The PDK used here is ASAP7 with modified .lib files: the timing, capacitance and power values were changed, while the .lef, .gds and wire RC files are unchanged. All results below are for the modified .lib, and differ from what the original PDK gives.

File: src/rtl/ball_renderer_pkg.sv
// Shared constants, state type and position-step helper for ball_renderer.
package ball_renderer_pkg;

  localparam int H_VISIBLE_AREA = 640;
  localparam int V_VISIBLE_AREA = 480;

  typedef enum logic {
    UNSYNCED,
    SYNCED
  } state_e;

  // One clamped move along an axis; 11-bit math keeps both ends from wrapping.
  function automatic logic [9:0] step(
    input logic [9:0]  p,
    input logic        dir,
    input logic [10:0] spd,
    input logic [10:0] lim
  );
    logic [10:0] s;
    if (dir) begin
      s = {1'b0, p} + spd;
      if (s > lim) s = lim;
    end else begin
      s = ({1'b0, p} < spd) ? 11'd0 : {1'b0, p} - spd;
    end
    return s[9:0];
  endfunction

endpackage

File: src/rtl/ball_renderer_scan_counter.sv
// Pixel / line counters derived from the VGA timing strobes.
// hcount tracks the visible column, vcount the line since frame start.
module ball_renderer_scan_counter (
  input  logic       i_Clk,
  input  logic       i_Reset,
  input  logic       i_HReset,
  input  logic       i_HBlank,
  input  logic       i_VReset,
  output logic [9:0] o_HCount,
  output logic [9:0] o_VCount
);

  logic [9:0] h_q, h_d;
  logic [9:0] v_q, v_d;

  always_comb begin
    h_d = h_q;
    v_d = v_q;
    if (i_HReset)
      h_d = '0;
    else if (!i_HBlank)
      h_d = h_q + 10'd1;
    if (i_VReset)
      v_d = '0;
    else if (i_HReset && v_q != 10'h3FF)
      v_d = v_q + 10'd1;
  end

  always_ff @(posedge i_Clk or posedge i_Reset) begin
    if (i_Reset) begin
      h_q <= '0;
      v_q <= '0;
    end else begin
      h_q <= h_d;
      v_q <= v_d;
    end
  end

  assign o_HCount = h_q;
  assign o_VCount = v_q;

endmodule

File: src/rtl/ball_renderer.sv
// Ball position, per-frame bounce movement and pixel generation.
// Position only moves on frame start, so the drawn square never tears.
module ball_renderer
  import ball_renderer_pkg::*;
#(
  parameter int BALL_SIZE = 8,
  parameter int SPEED     = 1,
  parameter int INIT_X    = 320,
  parameter int INIT_Y    = 240
) (
  input  logic       i_Clk,
  input  logic       i_Reset,
  input  logic       i_HReset,
  input  logic       i_HBlank,
  input  logic       i_VReset,
  input  logic       i_VBlank,
  input  logic       i_XDir,
  input  logic       i_YDir,
  output logic       o_Ball,
  output logic [9:0] o_BallX,
  output logic [9:0] o_BallY,
  output logic       o_FrameTick
);

  localparam logic [10:0] SPD  = 11'(SPEED);
  localparam logic [10:0] SZ   = 11'(BALL_SIZE);
  localparam logic [10:0] XLIM = 11'(H_VISIBLE_AREA - BALL_SIZE);
  localparam logic [10:0] YLIM = 11'(V_VISIBLE_AREA - BALL_SIZE);

  state_e     state_q, state_d;
  logic [9:0] x_q, x_d;
  logic [9:0] y_q, y_d;
  logic       tick_q, tick_d;
  logic [9:0] hcount, vcount;
  logic [10:0] hc, vc, bx, by;
  logic       in_x, in_y;

  ball_renderer_scan_counter u_scan (
    .i_Clk    (i_Clk),
    .i_Reset  (i_Reset),
    .i_HReset (i_HReset),
    .i_HBlank (i_HBlank),
    .i_VReset (i_VReset),
    .o_HCount (hcount),
    .o_VCount (vcount)
  );

  // Every frame pulse moves the ball, including the one that syncs us.
  always_comb begin
    state_d = state_q;
    x_d     = x_q;
    y_d     = y_q;
    tick_d  = 1'b0;
    if (i_VReset) begin
      state_d = SYNCED;
      x_d     = step(x_q, i_XDir, SPD, XLIM);
      y_d     = step(y_q, i_YDir, SPD, YLIM);
      tick_d  = 1'b1;
    end
  end

  always_ff @(posedge i_Clk or posedge i_Reset) begin
    if (i_Reset) begin
      state_q <= UNSYNCED;
      x_q     <= 10'(INIT_X);
      y_q     <= 10'(INIT_Y);
      tick_q  <= 1'b0;
    end else begin
      state_q <= state_d;
      x_q     <= x_d;
      y_q     <= y_d;
      tick_q  <= tick_d;
    end
  end

  assign hc   = {1'b0, hcount};
  assign vc   = {1'b0, vcount};
  assign bx   = {1'b0, x_q};
  assign by   = {1'b0, y_q};
  assign in_x = (hc >= bx) && (hc < bx + SZ);
  assign in_y = (vc >= by) && (vc < by + SZ);

  assign o_Ball = (state_q == SYNCED) && !i_HBlank && !i_VBlank
                && in_x && in_y;
  assign o_BallX     = x_q;
  assign o_BallY     = y_q;
  assign o_FrameTick = tick_q;

endmodule
File: config.mk
export PLATFORM = asap7
export DESIGN_NAME = ball_renderer
export DESIGN_NICKNAME = d
export VERILOG_FILES = /design/src/rtl/ball_renderer_pkg.sv /design/src/rtl/ball_renderer_scan_counter.sv /design/src/rtl/ball_renderer.sv
export SDC_FILE = /design/constraint.sdc
export NUM_CORES = 1
export LEC_CHECK = 0
export ABC_AREA = 1
export BUFFER_PORTS_ARGS = -buffer_cell BUFx2_ASAP7_75t_R
export CORE_MARGIN = 1
export CORE_UTILIZATION = 62
export CORNER = TC
export CTS_BUF_LIST = BUFx8_ASAP7_75t_R BUFx16f_ASAP7_75t_R
export CTS_CLUSTER_SIZE = 10
export DETAILED_ROUTE_END_ITERATION = 6
export PLACE_DENSITY = 0.93
export SLEW_MARGIN = 20
export SYNTH_ARGS = -nofsm -noshare
export SYNTH_HDL_FRONTEND = slang
export SYNTH_SLANG_ARGS = --single-unit
export TC_NLDM_LIB_FILES = /design/modified/asap7sc7p5t_AO_RVT_TT_nldm_211120.lib /design/modified/asap7sc7p5t_INVBUF_RVT_TT_nldm_220122.lib /design/modified/asap7sc7p5t_OA_RVT_TT_nldm_211120.lib /design/modified/asap7sc7p5t_SIMPLE_RVT_TT_nldm_211120.lib /design/modified/asap7sc7p5t_SEQ_RVT_TT_nldm_220123.lib
File: constraint.sdc
# times in ps, capacitances in fF
create_clock -name i_Clk -period 420 [get_ports i_Clk]
set_clock_uncertainty 20 [all_clocks]
set_input_delay 21 -clock i_Clk [delete_from_list [all_inputs] [get_ports i_Clk]]
set_output_delay 21 -clock i_Clk [all_outputs]
set_load 2 [all_outputs]
File: asap7_excerpts/config.mk
# Excerpt of asap7/config.mk
# The design's config.mk overrides what is set with ?=.
export DONT_USE_CELLS          = *x1p*_ASAP7* *xp*_ASAP7*
export DONT_USE_CELLS          += SDF* ICG*
export IO_PLACER_H             ?= M4
export IO_PLACER_V             ?= M5
export PLACE_DENSITY ?= 0.60
export MIN_ROUTING_LAYER       ?= M2
export MIN_CLK_ROUTING_LAYER   ?= M4
export MAX_ROUTING_LAYER       ?= M7
File: asap7_excerpts/tech.lef
# Excerpt of asap7/lef/asap7_tech_1x_201209.lef
LAYER M1
  TYPE ROUTING ;
  DIRECTION VERTICAL ;
  PITCH 0.036 ;
  WIDTH 0.018 ;
END M1
LAYER M2
  TYPE ROUTING ;
  DIRECTION HORIZONTAL ;
  WIDTH 0.018 ;
  PITCH 0.045 0.036 ;
END M2
LAYER M3
  TYPE ROUTING ;
  DIRECTION VERTICAL ;
  PITCH 0.036 ;
  WIDTH 0.018 ;
END M3
LAYER M4
  TYPE ROUTING ;
  DIRECTION HORIZONTAL ;
  PITCH 0.048 ;
  WIDTH 0.024 ;
END M4
LAYER M5
  TYPE ROUTING ;
  DIRECTION VERTICAL ;
  PITCH 0.048 ;
  WIDTH 0.024 ;
END M5
LAYER M6
  TYPE ROUTING ;
  DIRECTION HORIZONTAL ;
  PITCH 0.064 ;
  WIDTH 0.032 ;
END M6
LAYER M7
  TYPE ROUTING ;
  DIRECTION VERTICAL ;
  PITCH 0.064 ;
  WIDTH 0.032 ;
  TYPE ROUTING ;
  DIRECTION VERTICAL ;
END M7
# Excerpt of asap7/lef/asap7sc7p5t_28_R_1x_220121a.lef
SITE asap7sc7p5t
  CLASS CORE ;
  SIZE 0.054 BY 0.270 ;
END asap7sc7p5t
File: asap7_excerpts/setRC.tcl
# Excerpt of asap7/setRC.tcl
# kohm/um and fF/um, for estimates until the routed wires are extracted.
set_layer_rc -layer M2 -resistance 4.62311E-02 -capacitance 1.84542E-01
set_layer_rc -layer M3 -resistance 3.63251E-02 -capacitance 1.53955E-01
set_layer_rc -layer M4 -resistance 2.03083E-02 -capacitance 1.89434E-01
set_layer_rc -layer M5 -resistance 1.93005E-02 -capacitance 1.71593E-01
set_layer_rc -layer M6 -resistance 1.18619E-02 -capacitance 1.76146E-01
set_layer_rc -layer M7 -resistance 1.25311E-02 -capacitance 1.47030E-01
set_wire_rc -signal -resistance 3.23151E-02 -capacitance 1.73323E-01
set_wire_rc -clock -resistance 5.13971E-02 -capacitance 1.44549E-01
File: asap7_excerpts/modified/cells.lib
/* Modified .lib (not the original ASAP7 values) */
/* Excerpt of the modified library that the flow read. It holds, for a selection of cell families,
   the type with the most total area after synthesis of run 1. Some cells of the worst setup path
   after layout of run 1 are included. Delay tables are given for some arcs of that path, cut to the
   rows and columns near its slews and loads. The other tables are samples, cut to their first index
   points. All files have the units and conditions of the first. Everything else is left out. */
/* /design/modified/asap7sc7p5t_AO_RVT_TT_nldm_211120.lib (modified) */
library (asap7sc7p5t_AO_RVT_TT_nldm_211120) {
  delay_model : table_lookup;
  capacitive_load_unit (1,ff);
  leakage_power_unit : "1pW";
  time_unit : "1ps";
  voltage_unit : "1V";
  input_threshold_pct_fall : 50;
  input_threshold_pct_rise : 50;
  nom_voltage : 0.7;
  output_threshold_pct_fall : 50;
  output_threshold_pct_rise : 50;
  slew_lower_threshold_pct_fall : 10;
  slew_lower_threshold_pct_rise : 10;
  slew_upper_threshold_pct_fall : 90;
  slew_upper_threshold_pct_rise : 90;
  lu_table_template (delay_template_7x7_x1) {
    variable_1 : input_net_transition;
    variable_2 : total_output_net_capacitance;
  }
  cell (AOI21x1_ASAP7_75t_R) {
    area : 0.11664;
    leakage_power () {
      value : 72.3666;
    }
    pin (Y) {
      direction : output;
      function : "(!A1 * !B) + (!A2 * !B)";
      max_capacitance : 23.04;
      timing () {
        related_pin : "A2";
        timing_sense : negative_unate;
        timing_type : combinational;
        cell_fall (delay_template_7x7_x1) {
          index_1 ("20, 40");
          index_2 ("0.72, 1.44, 2.88");
          values ( \
            "11.9517, 14.5639, 19.2939", \
            "15.1301, 18.2895, 23.7976" \
          );
        }
      }
    }
    pin (A1) {
      direction : input;
      capacitance : 1.02352;
    }
    pin (A2) {
      direction : input;
      capacitance : 0.886226;
    }
    pin (B) {
      direction : input;
      capacitance : 1.04362;
    }
  }
}
/* /design/modified/asap7sc7p5t_INVBUF_RVT_TT_nldm_220122.lib (modified) */
library (asap7sc7p5t_INVBUF_RVT_TT_nldm_211120) {
  lu_table_template (delay_template_7x7_x1) {
    variable_1 : input_net_transition;
    variable_2 : total_output_net_capacitance;
  }
  cell (BUFx2_ASAP7_75t_R) {
    area : 0.0729;
    leakage_power () {
      value : 87.3126;
    }
    pin (Y) {
      direction : output;
      function : "A";
      max_capacitance : 92.16;
      timing () {
        related_pin : "A";
        timing_sense : positive_unate;
        timing_type : combinational;
        cell_rise (delay_template_7x7_x1) {
          index_1 ("10, 20, 40");
          index_2 ("1.44, 2.88");
          values ( \
            "20.6426, 24.2234", \
            "24.2064, 27.8114", \
            "30.1157, 33.8336" \
          );
        }
      }
    }
    pin (A) {
      direction : input;
      capacitance : 0.475508;
    }
  }
  cell (INVx1_ASAP7_75t_R) {
    area : 0.04374;
    leakage_power () {
      value : 25.0678;
    }
    pin (Y) {
      direction : output;
      function : "!A";
      max_capacitance : 46.08;
      timing () {
        related_pin : "A";
        timing_sense : negative_unate;
        timing_type : combinational;
        cell_rise (delay_template_7x7_x1) {
          index_1 ("10, 20, 40, 80");
          index_2 ("2.88, 5.76");
          values ( \
            "21.468, 35.6351", \
            "26.2441, 40.2473", \
            "35.0128, 49.5528", \
            "48.0385, 67.3563" \
          );
        }
      }
    }
    pin (A) {
      direction : input;
      capacitance : 0.545537;
    }
  }
}
/* /design/modified/asap7sc7p5t_OA_RVT_TT_nldm_211120.lib (modified) */
library (asap7sc7p5t_OA_RVT_TT_nldm_211120) {
  lu_table_template (delay_template_7x7_x1) {
    variable_1 : input_net_transition;
    variable_2 : total_output_net_capacitance;
  }
  cell (OA21x2_ASAP7_75t_R) {
    area : 0.10206;
    leakage_power () {
      value : 101.359;
    }
    pin (Y) {
      direction : output;
      function : "(A1 * B) + (A2 * B)";
      max_capacitance : 92.16;
      timing () {
        related_pin : "A1";
        timing_sense : positive_unate;
        timing_type : combinational;
        cell_rise (delay_template_7x7_x1) {
          index_1 ("5, 10");
          index_2 ("1.44, 2.88, 5.76");
          values ( \
            "33.4455, 39.2932, 49.4428", \
            "35.857, 41.7008, 51.8378" \
          );
        }
      }
    }
    pin (A1) {
      direction : input;
      capacitance : 0.665621;
    }
    pin (A2) {
      direction : input;
      capacitance : 0.701869;
    }
    pin (B) {
      direction : input;
      capacitance : 0.687185;
    }
  }
}
/* /design/modified/asap7sc7p5t_SIMPLE_RVT_TT_nldm_211120.lib (modified) */
library (asap7sc7p5t_SIMPLE_RVT_TT_nldm_211120) {
  lu_table_template (delay_template_7x7_x1) {
    variable_1 : input_net_transition;
    variable_2 : total_output_net_capacitance;
  }
  power_lut_template (power_template_7x7_x1) {
    variable_1 : input_transition_time;
    variable_2 : total_output_net_capacitance;
  }
  cell (AND3x1_ASAP7_75t_R) {
    area : 0.08748;
    leakage_power () {
      value : 49.3724;
    }
    pin (Y) {
      direction : output;
      function : "(A * B * C)";
      max_capacitance : 46.08;
      timing () {
        related_pin : "A";
        timing_sense : positive_unate;
        timing_type : combinational;
        cell_rise (delay_template_7x7_x1) {
          index_1 ("5, 10, 20");
          index_2 ("0.72, 1.44, 2.88");
          values ( \
            "25.6267, 30.0522, 37.6204", \
            "27.1428, 31.6236, 39.1049", \
            "30.4962, 34.8481, 42.4031" \
          );
        }
      }
    }
    pin (A) {
      direction : input;
      capacitance : 0.684116;
    }
    pin (B) {
      direction : input;
      capacitance : 0.641497;
    }
    pin (C) {
      direction : input;
      capacitance : 0.640656;
    }
  }
  cell (MAJx2_ASAP7_75t_R) {
    area : 0.13122;
    leakage_power () {
      value : 127.817;
    }
    pin (Y) {
      direction : output;
      function : "(A * B) + (A * C) + (B * C)";
      max_capacitance : 92.16;
      timing () {
        related_pin : "A";
        timing_sense : positive_unate;
        timing_type : combinational;
        cell_rise (delay_template_7x7_x1) {
          index_1 ("5, 10, 20");
          index_2 ("1.44, 2.88, 5.76");
          values ( \
            "24.6413, 29.0139, 36.4381", \
            "26.3187, 30.6826, 38.1064", \
            "29.9969, 34.3436, 41.7666" \
          );
        }
      }
    }
    pin (A) {
      direction : input;
      capacitance : 0.788856;
    }
    pin (B) {
      direction : input;
      capacitance : 1.48858;
    }
    pin (C) {
      direction : input;
      capacitance : 1.26589;
    }
  }
  cell (NAND2x1_ASAP7_75t_R) {
    area : 0.08748;
    leakage_power () {
      value : 71.1637;
    }
    pin (Y) {
      direction : output;
      function : "(!A) + (!B)";
      max_capacitance : 46.08;
      internal_power () {
        related_pin : "B";
        rise_power (power_template_7x7_x1) {
          index_1 ("5, 10");
          index_2 ("0.72, 1.44");
          values ( \
            "0.238491, 0.247978", \
            "0.229108, 0.236541" \
          );
        }
      }
    }
    pin (A) {
      direction : input;
      capacitance : 0.980281;
    }
    pin (B) {
      direction : input;
      capacitance : 0.980428;
    }
  }
  cell (NAND3x1_ASAP7_75t_R) {
    area : 0.16038;
    pin (Y) {
      direction : output;
      function : "(!A) + (!B) + (!C)";
      max_capacitance : 46.08;
      timing () {
        related_pin : "A";
        timing_sense : negative_unate;
        timing_type : combinational;
        cell_rise (delay_template_7x7_x1) {
          index_1 ("10, 20, 40, 80");
          index_2 ("1.44, 2.88, 5.76");
          values ( \
            "14.8603, 20.9491, 32.8073", \
            "18.4025, 24.4022, 36.3821", \
            "24.5521, 31.9007, 43.7641", \
            "33.3678, 43.3305, 58.3173" \
          );
        }
      }
    }
    pin (A) {
      direction : input;
      capacitance : 1.28064;
    }
    pin (B) {
      direction : input;
      capacitance : 1.24773;
    }
    pin (C) {
      direction : input;
      capacitance : 1.19592;
    }
  }
  cell (NOR2x1_ASAP7_75t_R) {
    area : 0.08748;
    leakage_power () {
      value : 59.0852;
    }
    pin (Y) {
      direction : output;
      function : "(!A * !B)";
      max_capacitance : 46.08;
    }
    pin (A) {
      direction : input;
      capacitance : 0.991346;
    }
    pin (B) {
      direction : input;
      capacitance : 1.00701;
    }
  }
  cell (NOR3x1_ASAP7_75t_R) {
    area : 0.16038;
    pin (Y) {
      direction : output;
      function : "(!A * !B * !C)";
      max_capacitance : 46.08;
      timing () {
        related_pin : "A";
        timing_sense : negative_unate;
        timing_type : combinational;
        cell_rise (delay_template_7x7_x1) {
          index_1 ("5, 10, 20, 40");
          index_2 ("0.72, 1.44, 2.88");
          values ( \
            "10.263, 13.6092, 20.1093", \
            "11.7713, 15.2104, 21.6621", \
            "14.4557, 18.4107, 24.89", \
            "18.0624, 22.9758, 31.2394" \
          );
        }
      }
    }
    pin (A) {
      direction : input;
      capacitance : 1.30268;
    }
    pin (B) {
      direction : input;
      capacitance : 1.26543;
    }
    pin (C) {
      direction : input;
      capacitance : 1.22285;
    }
  }
  cell (OR3x1_ASAP7_75t_R) {
    area : 0.08748;
    leakage_power () {
      value : 49.3933;
    }
    pin (Y) {
      direction : output;
      function : "(A) + (B) + (C)";
      max_capacitance : 46.08;
      timing () {
        related_pin : "A";
        timing_sense : positive_unate;
        timing_type : combinational;
        cell_rise (delay_template_7x7_x1) {
          index_1 ("5, 10");
          index_2 ("0.72, 1.44, 2.88");
          values ( \
            "12.6395, 15.5467, 21.0717", \
            "14.2314, 17.1332, 22.6668" \
          );
        }
      }
    }
    pin (A) {
      direction : input;
      capacitance : 0.751216;
    }
    pin (B) {
      direction : input;
      capacitance : 0.702389;
    }
    pin (C) {
      direction : input;
      capacitance : 0.702752;
    }
  }
  cell (TIEHIx1_ASAP7_75t_R) {
    area : 0.04374;
    leakage_power () {
      value : 0.622551;
    }
    pin (H) {
      direction : output;
      function : "1";
    }
  }
  cell (XOR2x2_ASAP7_75t_R) {
    area : 0.16038;
    leakage_power () {
      value : 174.685;
    }
    pin (Y) {
      direction : output;
      function : "(A * !B) + (!A * B)";
      max_capacitance : 92.16;
      timing () {
        related_pin : "A";
        timing_sense : positive_unate;
        timing_type : combinational;
        when : "!B";
        cell_rise (delay_template_7x7_x1) {
          index_1 ("5, 10");
          index_2 ("1.44, 2.88");
          values ( \
            "20.6056, 24.1002", \
            "21.6847, 25.1769" \
          );
        }
      }
      internal_power () {
        related_pin : "B";
        when : "!A";
        rise_power (power_template_7x7_x1) {
          index_1 ("5, 10");
          index_2 ("1.44, 2.88, 5.76");
          values ( \
            "0.30303, 0.312507, 0.324622", \
            "0.298742, 0.308742, 0.321025" \
          );
        }
      }
    }
    pin (A) {
      direction : input;
      capacitance : 0.939254;
    }
    pin (B) {
      direction : input;
      capacitance : 0.991472;
    }
  }
}
/* /design/modified/asap7sc7p5t_SEQ_RVT_TT_nldm_220123.lib (modified) */
library (asap7sc7p5t_SEQ_RVT_TT_nldm_220123) {
  lu_table_template (delay_template_7x7) {
    variable_1 : input_net_transition;
    variable_2 : total_output_net_capacitance;
  }
  power_lut_template (passive_power_template_7x1) {
    variable_1 : input_transition_time;
  }
  cell (DFFASRHQNx1_ASAP7_75t_R) {
    area : 0.37908;
    leakage_power () {
      value : 207.76;
    }
    pin (QN) {
      direction : output;
      function : "IQN";
      max_capacitance : 46.08;
      timing () {
        related_pin : "CLK";
        timing_sense : non_unate;
        timing_type : rising_edge;
        cell_rise (delay_template_7x7) {
          index_1 ("10, 20");
          index_2 ("5.76, 11.52");
          values ( \
            "67.9043, 88.2983", \
            "70.7255, 91.1366" \
          );
        }
      }
    }
    pin (CLK) {
      direction : input;
      capacitance : 0.407351;
      internal_power () {
        when : "(!D * !RESETN * !SETN * !QN)";
        rise_power (passive_power_template_7x1) {
          index_1 ("5, 10");
          values ( \
            "0.288375, 0.285237" \
          );
        }
      }
    }
    pin (D) {
      direction : input;
      capacitance : 0.494278;
    }
    pin (RESETN) {
      direction : input;
      capacitance : 0.651015;
    }
    pin (SETN) {
      direction : input;
      capacitance : 0.949916;
    }
    ff (IQN,IQNN) {
      clear : "!SETN";
      clocked_on : "CLK";
      next_state : "!D";
      preset : "!RESETN";
    }
  }
}
# results with the modified .lib
# ---- Cells and area after synthesis of run 1, for the excerpt's cell types
# cell n area_um2
set synth_cell_usage {}
lappend synth_cell_usage {DFFASRHQNx1 42 15.921}
lappend synth_cell_usage {NAND2x1 91 7.961}
lappend synth_cell_usage {XOR2x2 36 5.774}
lappend synth_cell_usage {NOR2x1 63 5.511}
lappend synth_cell_usage {AOI21x1 42 4.899}
lappend synth_cell_usage {INVx1 45 1.968}
lappend synth_cell_usage {AND3x1 16 1.400}
lappend synth_cell_usage {NAND3x1 7 1.123}
lappend synth_cell_usage {BUFx2 13 0.948}
lappend synth_cell_usage {OA21x2 9 0.919}
lappend synth_cell_usage {MAJx2 6 0.787}
lappend synth_cell_usage {OR3x1 9 0.787}
lappend synth_cell_usage {NOR3x1 1 0.160}
lappend synth_cell_usage {TIEHIx1 1 0.044}
lappend synth_cell_usage {{types not in the excerpt (24)} 135 15.134}
lappend synth_cell_usage {{all cells} 516 63.336}

# ---- Cell delays on the worst setup path of the routed design of run 1
# Loads are pin plus wire capacitance. Wire resistance can move a delay away from a plain table lookup.
dict set report layout_launch {
  path_type {register to output}
  launch_clk_at_ps 53.5
}
# cell arc edges wire_delay_in_ps in_slew_ps output_load_fF cell_delay_ps
set layout_path_arcs {}
lappend layout_path_arcs {DFFASRHQNx1 {CLK to QN} {rise to rise} 0.0 19.0 6.08 71.3}
lappend layout_path_arcs {NOR2x2 {B to Y} {rise to fall} 0.7 56.8 6.09 34.2}
lappend layout_path_arcs {NAND3x1 {A to Y} {fall to rise} 0.9 38.9 3.84 35.3}
lappend layout_path_arcs {NOR2x1 {B to Y} {rise to fall} 0.4 49.3 0.56 17.2}
lappend layout_path_arcs {INVx1 {A to Y} {fall to rise} 0.0 20.8 2.96 26.9}
lappend layout_path_arcs {AOI21x1 {A2 to Y} {rise to fall} 0.2 37.9 1.04 16.2}
lappend layout_path_arcs {NAND2x1 {B to Y} {fall to rise} 0.1 21.9 1.65 18.5}
lappend layout_path_arcs {NOR2x1 {A to Y} {rise to fall} 0.2 22.1 1.20 18.0}
lappend layout_path_arcs {NAND2x1 {B to Y} {fall to rise} 0.1 18.0 1.33 15.8}
lappend layout_path_arcs {NAND3x1 {A to Y} {rise to fall} 0.1 19.7 1.36 13.1}
lappend layout_path_arcs {NOR3x1 {A to Y} {fall to rise} 0.1 16.5 0.85 14.2}
lappend layout_path_arcs {BUFx2 {A to Y} {rise to rise} 0.1 18.8 2.10 25.3}
dict set report layout_capture {
  arrival_ps 362.5
  t_required_ps 379.0
  path_slack_ps 16.5
}

# results with the modified .lib
==> results.json, run 1 <==
{
  "drv_slew": 0,
  "fmax_mhz": 2480,
  "dr.pass1.iters": 3,
  "period_minus_slack_ps": 404,
  "root_buffer": "BUFx8",
  "ioPinCount": 30,
  "clk_latency_ps": 53,
  "final_cell_mix": "NAND2x1 (91), NOR2x1 (63), INVx1 (44)",
  "initial_utilization": 0.631,
  "wl_per_cell_um": 1.72,
  "core.rowCount": 37,
  "via_count": 4333,
  "layout_commonest_cell": "NAND2x1",
  "fin_util": 0.692,
  "synthCells": 516,
  "ir_drop_mv": 4.84,
  "min_path_type": "in2reg",
  "drcViolationCount": 0,
  "grt_usage": 0.0952,
  "postSynthAreaPerCell_um2": 0.123,
  "coreArea_um2": 100,
  "m2_length_um": 397,
  "yosys_register_bits": 42,
  "area_growth_pct": 9.64,
  "ys_warn_count": 1,
  "internal_power_uw": 383,
  "m3WireLength_um": 617,
  "drt-vias-per-instance": 6.53,
  "overflow": 0,
  "final_hold_viol_count": 0,
  "antenna_left": 0,
  "numClockSinks": 42,
  "portBuffers": 29,
  "final_cells": 664,
  "setup_tns_ps": 0,
  "dr.max_layer_used": "M5",
  "cts_tree": "built",
  "worstPathCellList": "NOR2x2 > NAND3x1 > NOR2x1 > INVx1 > AOI21x1 > NAND2x1 > NOR2x1 > NAND2x1 > NAND3x1 > NOR3x1 > BUFx2",
  "synthesis.area_um2": 63.3,
  "dp_hpwl_um": 879,
  "clkPwrFrac": 0.181,
  "switching_share": 0.392,
  "cellLeakagePower_uw": 0.0331,
  "nFillCells": 465,
  "combPwrFrac": 0.589,
  "critPathSlowestCell": "DFFASRHQNx1",
  "grt_pass1_wl_mm": 1.86,
  "power.share.sequential": 0.230,
  "status": "finished clean",
  "cts_buffers": 5,
  "ys_types": 38,
  "die_y_um": 12.1,
  "gp_congestion": 0.555,
  "crit_fanout": 6,
  "max_slew_margin": 0.530,
  "p_switching_uw": 248,
  "hold_slack_ps": 3.72,
  "end_kind": "primary output",
  "htree_num_levels": 2,
  "die_w_um": 12.1,
  "layout.nets": 597,
  "antenna_cells": 0,
  "place_area_um2": 66.5,
  "cp_num_buf_inv": 2,
  "dr_wl_m4_um": 102,
  "period_share": 0.961,
  "power-per-cell-area_nw_per_um2": 9080,
  "totalWireLength_mm": 1.14,
  "critPathLaunchType": "flip-flop",
  "critical_path.top_delay_family": "simple AND/OR/NAND/NOR gates",
  "maxCapViolCount": 0,
  "placedCellCount": 635,
  "slowest_delay_ps": 71,
  "grt_pass1_vias": 4083,
  "drive_gt1_frac": 0.327,
  "critical_path_arrival_ps": 363,
  "tightest_slew_ps": 150,
  "cts_max_path_buffers": 2,
  "ys_seq_area_frac": 0.251,
  "drt_iter0_drc": 79,
  "grt_start_max_net_pins": 28,
  "finalInstanceArea_um2": 69.4,
  "r2r_setup_slack_ps": 66,
  "crit_type": "reg2out",
  "dieArea_um2": 147,
  "clk_pin_slew_worst_paths_ps": 19,
  "finalSetupViolCount": 0,
  "required_ps": 379
}
## routing by layer
layer	vias to the layer above	GRT usage
M2	2370	0.212
M1	1702	-
M3	233	0.209
M6	0	0
M7	-	0
M5	0	0.0210
M4	28	0.0178
## layout make-up
type | instances | area (um^2) | area share
multi-input cells | 378 | 40.3 | 0.581
clock buffers | 5 | 0.875 | 0.0126
clock inverters | 3 | 0.248 | 0.00357
repair buffers | 52 | 4.10 | 0.0590
flip-flops and latches | 42 | 15.9 | 0.229
tie cells | 42 | 1.84 | 0.0265
inverters | 68 | 3.98 | 0.0573
well taps | 74 | 2.16 | 0.0311
## power by group through the flow
stage | clock, uW | combinational [uW] | sequential [uW]
floorplan | 0 | 358 | 128
finish | 114 | 372 | 145
detailed placement | 0 | 332 | 155
global route | 119 | 385 | 147
global placement | 0 | 328 | 154
CTS | 114 | 343 | 149
## worst register-to-register path: stages, from the launching register on
cell and delay [ps]:
DFFASRHQNx1 92, INVx11 20, AND2x4 38, AO21x2 37
NAND3x1 15, NOR2x1 15, AOI21x1 36, NAND2x2 21
NAND2x1 17, NAND2x1 17, NAND2x2 12
## flip-flops by register name, indices dropped and copies added (netlist names)
register         flops
o_BallX             10
o_BallY             10
u_scan.o_HCount     10
u_scan.o_VCount     10
o_FrameTick          1
state_q              1
## Yosys cell counts, drive strengths merged
master,count,area share
AND2,15,0.023
AND3,18,0.025
AND4,1,0.0016
AO21,29,0.041
AOI21,42,0.077
AOI211,1,0.0028
AOI22,2,0.0046
BUF,27,0.049
CKINVDC,1,0.0069
DFFASRHQN,42,0.25
INV,67,0.056
MAJ,6,0.012
NAND2,102,0.15
NAND3,7,0.018
NOR2,79,0.12
NOR3,1,0.0025
OA21,9,0.015
OA211,1,0.0018
OAI21,2,0.0037
OR2,8,0.011
OR3,9,0.012
OR4,7,0.011
TIEHI,1,0.00069
XNOR2,3,0.0076
XOR2,36,0.091
## cells by family after synthesis
logic type	share of synthesized area
compound gates	0.145
flops	0.251
xor+xnor	0.0988
buf+inv	0.111
simple gates	0.380
other cells	0.000691
fa+ha+maj	0.0124
## per-stage QoR
step / power, uW / setup slack (ps)
after global routing: 651 / -2.08
final: 631 / 16.5
after CTS: 606 / 1.18
after floorplan: 485 / 98.5
after global placement: 482 / 62.0
after detailed placement: 487 / 57.4
## what timing repair did
action                                  4_1_cts  5_1_grt
gates resized for setup                       0        0
hold buffers                                  6        0
pin swaps                                     0        0
setup buffers                                 2       13
endpoints found under the setup margin        1        1
hold endpoints to repair                     27        0
## path summary, 6_finish.rpt
check                                  startpoint                        endpoint  cells after the start
setup / recovery           o_BallX[4]$_DFFE_PP0P_                          o_Ball                     11
hold reg to reg               state_q$_DFFE_PP0P_             state_q$_DFFE_PP0P_                      1
max in group asynchronous                 i_Reset  u_scan.o_HCount[3]$_DFFE_PP0P_                      4
min in group asynchronous                 i_Reset  u_scan.o_VCount[2]$_DFFE_PP0P_                      3
hold / removal                             i_XDir          o_BallX[9]$_DFFE_PP0P_                      4
setup reg to reg           o_BallY[2]$_DFFE_PP0P_          o_BallY[0]$_DFFE_PP0P_                     10
Power figures use the tool's default switching activity.
==> run 2: changes to the inputs <==
--- a/config.mk
+++ b/config.mk
@@ -8,12 +8,12 @@
 export ABC_AREA = 1
 export BUFFER_PORTS_ARGS = -buffer_cell BUFx2_ASAP7_75t_R
 export CORE_MARGIN = 1
-export CORE_UTILIZATION = 62
+export CORE_UTILIZATION = 37
 export CORNER = TC
 export CTS_BUF_LIST = BUFx8_ASAP7_75t_R BUFx16f_ASAP7_75t_R
 export CTS_CLUSTER_SIZE = 10
 export DETAILED_ROUTE_END_ITERATION = 6
-export PLACE_DENSITY = 0.93
+export PLACE_DENSITY = 0.65
 export SLEW_MARGIN = 20
 export SYNTH_ARGS = -nofsm -noshare
 export SYNTH_HDL_FRONTEND = slang
# results with the modified .lib
==> results.json, run 2 (synthesized netlist as in run 1, its figures left out) <==
{
  "status": "finished clean",
  "numClockSinks": 42,
  "maxCapViolCount": 0,
  "crit_type": "reg2out",
  "finalInstanceArea_um2": 69.3,
  "root_buffer": "BUFx8",
  "cts_buffers": 5,
  "nFillCells": 868,
  "top_usage_layer": "M3",
  "ir_drop_mv": 2.55,
  "final_cell_mix": "NAND2x1 (91), NOR2x1 (63), INVx1 (44)",
  "cpMostUsedCell": "NAND2x1",
  "via_count": 4165,
  "drv_slew": 0,
  "grt_pass1_vias": 4081,
  "switching_share": 0.398,
  "fin_ws_ps": 12.1,
  "clkPwrFrac": 0.182,
  "setup_tns_ps": 0,
  "layout_commonest_cell": "NAND2x1",
  "grt_start_max_net_pins": 26,
  "portBuffers": 29,
  "final_hold_viol_count": 0,
  "dp_slack_ps": 60.3,
  "core.rowCount": 48,
  "startpoint": "o_BallX[4]$_DFFE_PP0P_",
  "period_minus_slack_ps": 408,
  "min_path_type": "in2reg",
  "finalSetupViolCount": 0,
  "period_share": 0.971,
  "ioPinCount": 30,
  "combPwrFrac": 0.578,
  "totalWireLength_mm": 1.18,
  "drt_iter0_drc": 100,
  "power.share.sequential": 0.240,
  "htree_num_levels": 2,
  "slowest_delay_ps": 73,
  "dr.pass1.iters": 3,
  "coreArea_um2": 169,
  "clk_latency_ps": 54,
  "initial_utilization": 0.376,
  "drcViolationCount": 0,
  "m2_usage": 0.142,
  "hold_slack_ps": 2.03,
  "end_kind": "primary output",
  "dp_hpwl_um": 939,
  "cp_num_buf_inv": 2,
  "internal_power_uw": 367,
  "cts_max_path_buffers": 2,
  "grt_usage": 0.0655,
  "fmax_mhz": 2450,
  "use_m3": 0.145,
  "required_ps": 379,
  "dieArea_um2": 227,
  "overflow": 0,
  "antenna_left": 0,
  "drive_gt1_frac": 0.317,
  "rsz0062_at_grt": "true",
  "die_y_um": 15.1,
  "placedCellCount": 659,
  "worstPathCellList": "NOR2x2 > BUFx3 > XOR2x2 > XOR2x2 > AOI21x1 > NAND2x1 > NAND2x1 > NAND2x1 > NAND3x1 > NOR3x1 > BUFx3",
  "use_m4": 0.0190,
  "tightest_slew_ps": 144,
  "max_slew_margin": 0.551,
  "clk_pin_slew_worst_paths_ps": 18,
  "crit_fanout": 6,
  "critical_path_arrival_ps": 367,
  "grt_pass1_wl_mm": 1.93,
  "gp_congestion": 0.539,
  "power-per-cell-area_nw_per_um2": 8800,
  "wl_per_cell_um": 1.74,
  "die_w_um": 15.1,
  "cts_tree": "built",
  "critPathSlowestCell": "DFFASRHQNx1",
  "layout.nets": 588,
  "multi_input_area_um2": 40.3,
  "cellLeakagePower_uw": 0.0325,
  "r2r_start": "o_BallY[0]$_DFFE_PP0P_",
  "p_switching_uw": 243,
  "hold_path_startpoint": "i_XDir",
  "antenna_cells": 0,
  "drt-vias-per-instance": 6.15,
  "regArea_um2": 15.9,
  "critical_path.top_delay_family": "simple AND/OR/NAND/NOR gates",
  "area_growth_pct": 9.37,
  "critPathLaunchType": "flip-flop",
  "place_area_um2": 67.3,
  "final_cells": 677
}
run 2: cell types whose count changed in the layout (fill, tap and decap cells not counted), sizes merged:
cell	before	now
BUF	57	48
run 2: tightest hold or removal path, stage by stage:
cell	delay (ps)
BUFx2	16
BUFx2	25
NOR2x1	14
AOI22x1	11
run 2: timing repair:
item / in CTS / in global routing
resized for setup: 0 / 1
setup buffers: 0 / 5
endpoints found under the setup margin: 0 / 1
hold endpoints to repair: 24 / 0
hold buffers: 5 / 0
run 2: per-stage QoR:
stage / total power, uW / util
floorplan: 485 / -
detailed placement: 492 / 0.399
global route: 633 / 0.411
finish: 610 / 0.411
global placement: 489 / 0.399
CTS: 605 / 0.408
run 2: path summary, 6_finish.rpt:
kind	endpoint	slack [ps]	cells after the start
worst max-delay path	o_Ball	12	11
max in group asynchronous	u_scan.o_HCount[8]$_DFFE_PP0P_	291	4
min in group asynchronous	o_FrameTick$_DFF_PP0_	4	3
worst max register to register	o_BallY[5]$_DFFE_PP1P_	68	10
worst min-delay path	o_BallX[9]$_DFFE_PP0P_	2	4
worst min register to register	state_q$_DFFE_PP0P_	29	1
run 2: layer usage:
| layer | up-vias | wire length, um |
|---|---|---|
| M7 | - | 0 |
| M4 | 20 | 59 |
| M3 | 125 | 634 |
| M1 | 1684 | - |
| M2 | 2336 | 470 |
| M5 | 0 | 12 |
| M6 | 0 | 0 |
run 2: cell type report:
cell class	instances	share of cell area
Clock buffer	5	0.0126
Clock inverter	3	0.00274
Inverter	68	0.0575
Multi-Input combinational cell	378	0.582
Sequential cell	42	0.230
Tap cell	96	0.0404
Tie cell	42	0.0265
Timing Repair Buffer	43	0.0482
run 2: power by group through the flow:
stage | registers, uW | logic, uW | clock network [uW]
5_1_grt | 148 | 368 | 117
6_report | 146 | 353 | 111
3_5_place_dp | 152 | 340 | 0
3_3_place_gp | 152 | 337 | 0
4_1_cts | 150 | 342 | 113
2_1_floorplan | 128 | 358 | 0
==> run 3: changes to the inputs <==
==> constraint.sdc (replaced) <==
# times in ps, capacitances in fF
create_clock -name i_Clk -period 475 [get_ports i_Clk]
set_clock_uncertainty 20 [all_clocks]
set_input_delay 23.75 -clock i_Clk [delete_from_list [all_inputs] [get_ports i_Clk]]
set_output_delay 23.75 -clock i_Clk [all_outputs]
set_load 2 [all_outputs]
# results with the modified .lib
==> results.json, run 3 (synthesized netlist as in run 1, its figures left out) <==
{
  "cts_max_path_buffers": 2,
  "clk_pin_slew_worst_paths_ps": 19,
  "cts_buffers": 5,
  "layout.nets": 580,
  "switching_share": 0.394,
  "grt_start_max_net_pins": 33,
  "maxCapViolCount": 0,
  "critPathLaunchType": "flip-flop",
  "required_ps": 431,
  "combPwrFrac": 0.546,
  "slowest_delay_ps": 81,
  "root_buffer": "BUFx8",
  "final_hold_viol_count": 0,
  "ioPinCount": 30,
  "grt_pass1_wl_mm": 1.89,
  "final_cell_mix": "NAND2x1 (91), NOR2x1 (63), INVx1 (44)",
  "rsz0062_at_grt": "false",
  "overflow": 0,
  "htree_num_levels": 2,
  "power-per-cell-area_nw_per_um2": 7870,
  "layout_commonest_cell": "NAND2x1",
  "area_growth_pct": 8.38,
  "dr_wl_m4_um": 55,
  "clkPwrFrac": 0.205,
  "ir_drop_mv": 2.38,
  "setup_tns_ps": 0,
  "cp_num_buf_inv": 1,
  "hold_slack_ps": 0.268,
  "end_kind": "primary output",
  "period_share": 0.882,
  "crit_fanout": 8,
  "die_w_um": 15.1,
  "finalSetupViolCount": 0,
  "fmax_mhz": 2390,
  "drt-vias-per-instance": 6.06,
  "coreArea_um2": 169,
  "power.share.sequential": 0.249,
  "cts_resized": 0,
  "min_path_type": "in2async",
  "core.rowCount": 48,
  "cellLeakagePower_uw": 0.0320,
  "wl_per_cell_um": 1.71,
  "dp_hpwl_um": 903,
  "tightest_slew_ps": 184,
  "grt_pass1_vias": 4012,
  "gp_congestion": 0.543,
  "antenna_left": 0,
  "cts_tree": "built",
  "status": "finished clean",
  "drt_iter0_drc": 79,
  "die_y_um": 15.1,
  "internal_power_uw": 327,
  "dr.pass1.iters": 3,
  "dr.max_layer_used": "M5",
  "drv_slew": 0,
  "initial_utilization": 0.376,
  "period_minus_slack_ps": 419,
  "critical_path.top_delay_family": "simple AND/OR/NAND/NOR gates",
  "totalWireLength_mm": 1.14,
  "clk_latency_ps": 54,
  "power_uw": 540,
  "holdBufCountCts": 4,
  "critical_path_arrival_ps": 375,
  "critPathSlowestCell": "DFFASRHQNx1",
  "max_slew_margin": 0.426,
  "via_count": 4057,
  "m2_length_um": 474,
  "numClockSinks": 42,
  "m3WireLength_um": 595,
  "p_switching_uw": 213,
  "drcViolationCount": 0,
  "dieArea_um2": 227,
  "place_area_um2": 67.2,
  "postCtsSetupBuffers": 0,
  "grt_usage": 0.0640,
  "portBuffers": 29,
  "drive_gt1_frac": 0.307,
  "crit_type": "reg2out",
  "antenna_cells": 0,
  "worstPathCellList": "NOR2x2 > NAND2x2 > NOR2x2 > AND2x4 > XOR2x2 > NOR2x1 > NOR2x1 > AOI21x1 > NOR3x1 > BUFx2",
  "finalInstanceArea_um2": 68.6
}
-- run 3: cell count changes in the layout (fill, tap and decap cells not counted), sizes merged --
| cell | before | now |
|---|---|---|
| BUF | 48 | 41 |
| INV | 70 | 69 |
-- run 3: through the flow --
step	utilization	setup WS (ps)	cells
2_1_floorplan	-	153	557
3_3_place_gp	0.398	116	657
3_5_place_dp	0.398	112	657
4_1_cts	0.407	51.8	669
5_1_grt	0.407	37.9	669
6_report	0.407	56.1	669
-- run 3: power groups by stage --
stage	Combinational, uW	Clock (uW)	Sequential, uW
4_1_cts	296	112	135
6_report	295	111	135
2_1_floorplan	316	0	113
3_3_place_gp	293	0	137
3_5_place_dp	295	0	137
5_1_grt	308	115	136
-- run 3: final cells by class --
| cell class | count | area (um^2) |
|---|---|---|
| inverters | 68 | 3.98 |
| well taps | 96 | 2.80 |
| repair buffers | 35 | 2.58 |
| clock buffers | 6 | 1.05 |
| tie cells | 42 | 1.84 |
| multi-input cells | 378 | 40.3 |
| flip-flops and latches | 42 | 15.9 |
| clock inverters | 2 | 0.146 |
| fillers | 897 | 100 |
-- run 3: final timing paths --
kind / from / endpoint / slack, ps / cells past startpoint
worst max-delay path: o_BallY[3]$_DFFE_PP0P_ / o_Ball / 56 / 10
worst min-delay path: i_Reset / o_FrameTick$_DFF_PP0_ / 0.3 / 2
worst max register to register: o_BallY[3]$_DFFE_PP0P_ / o_BallY[0]$_DFFE_PP0P_ / 118 / 11
worst min register to register: state_q$_DFFE_PP0P_ / state_q$_DFFE_PP0P_ / 29 / 1
max in group asynchronous: i_Reset / u_scan.o_HCount[9]$_DFFE_PP0P_ / 338 / 3
min in group i_Clk: i_VReset / o_FrameTick$_DFF_PP0_ / 5 / 2
-- run 3: routing by layer --
| metal | up-vias | track usage |
|---|---|---|
| M2 | 2262 | 0.144 |
| M4 | 19 | 0.0151 |
| M7 | - | 0 |
| M6 | 0 | 0 |
| M5 | 0 | 0.0118 |
| M1 | 1668 | - |
| M3 | 108 | 0.137 |
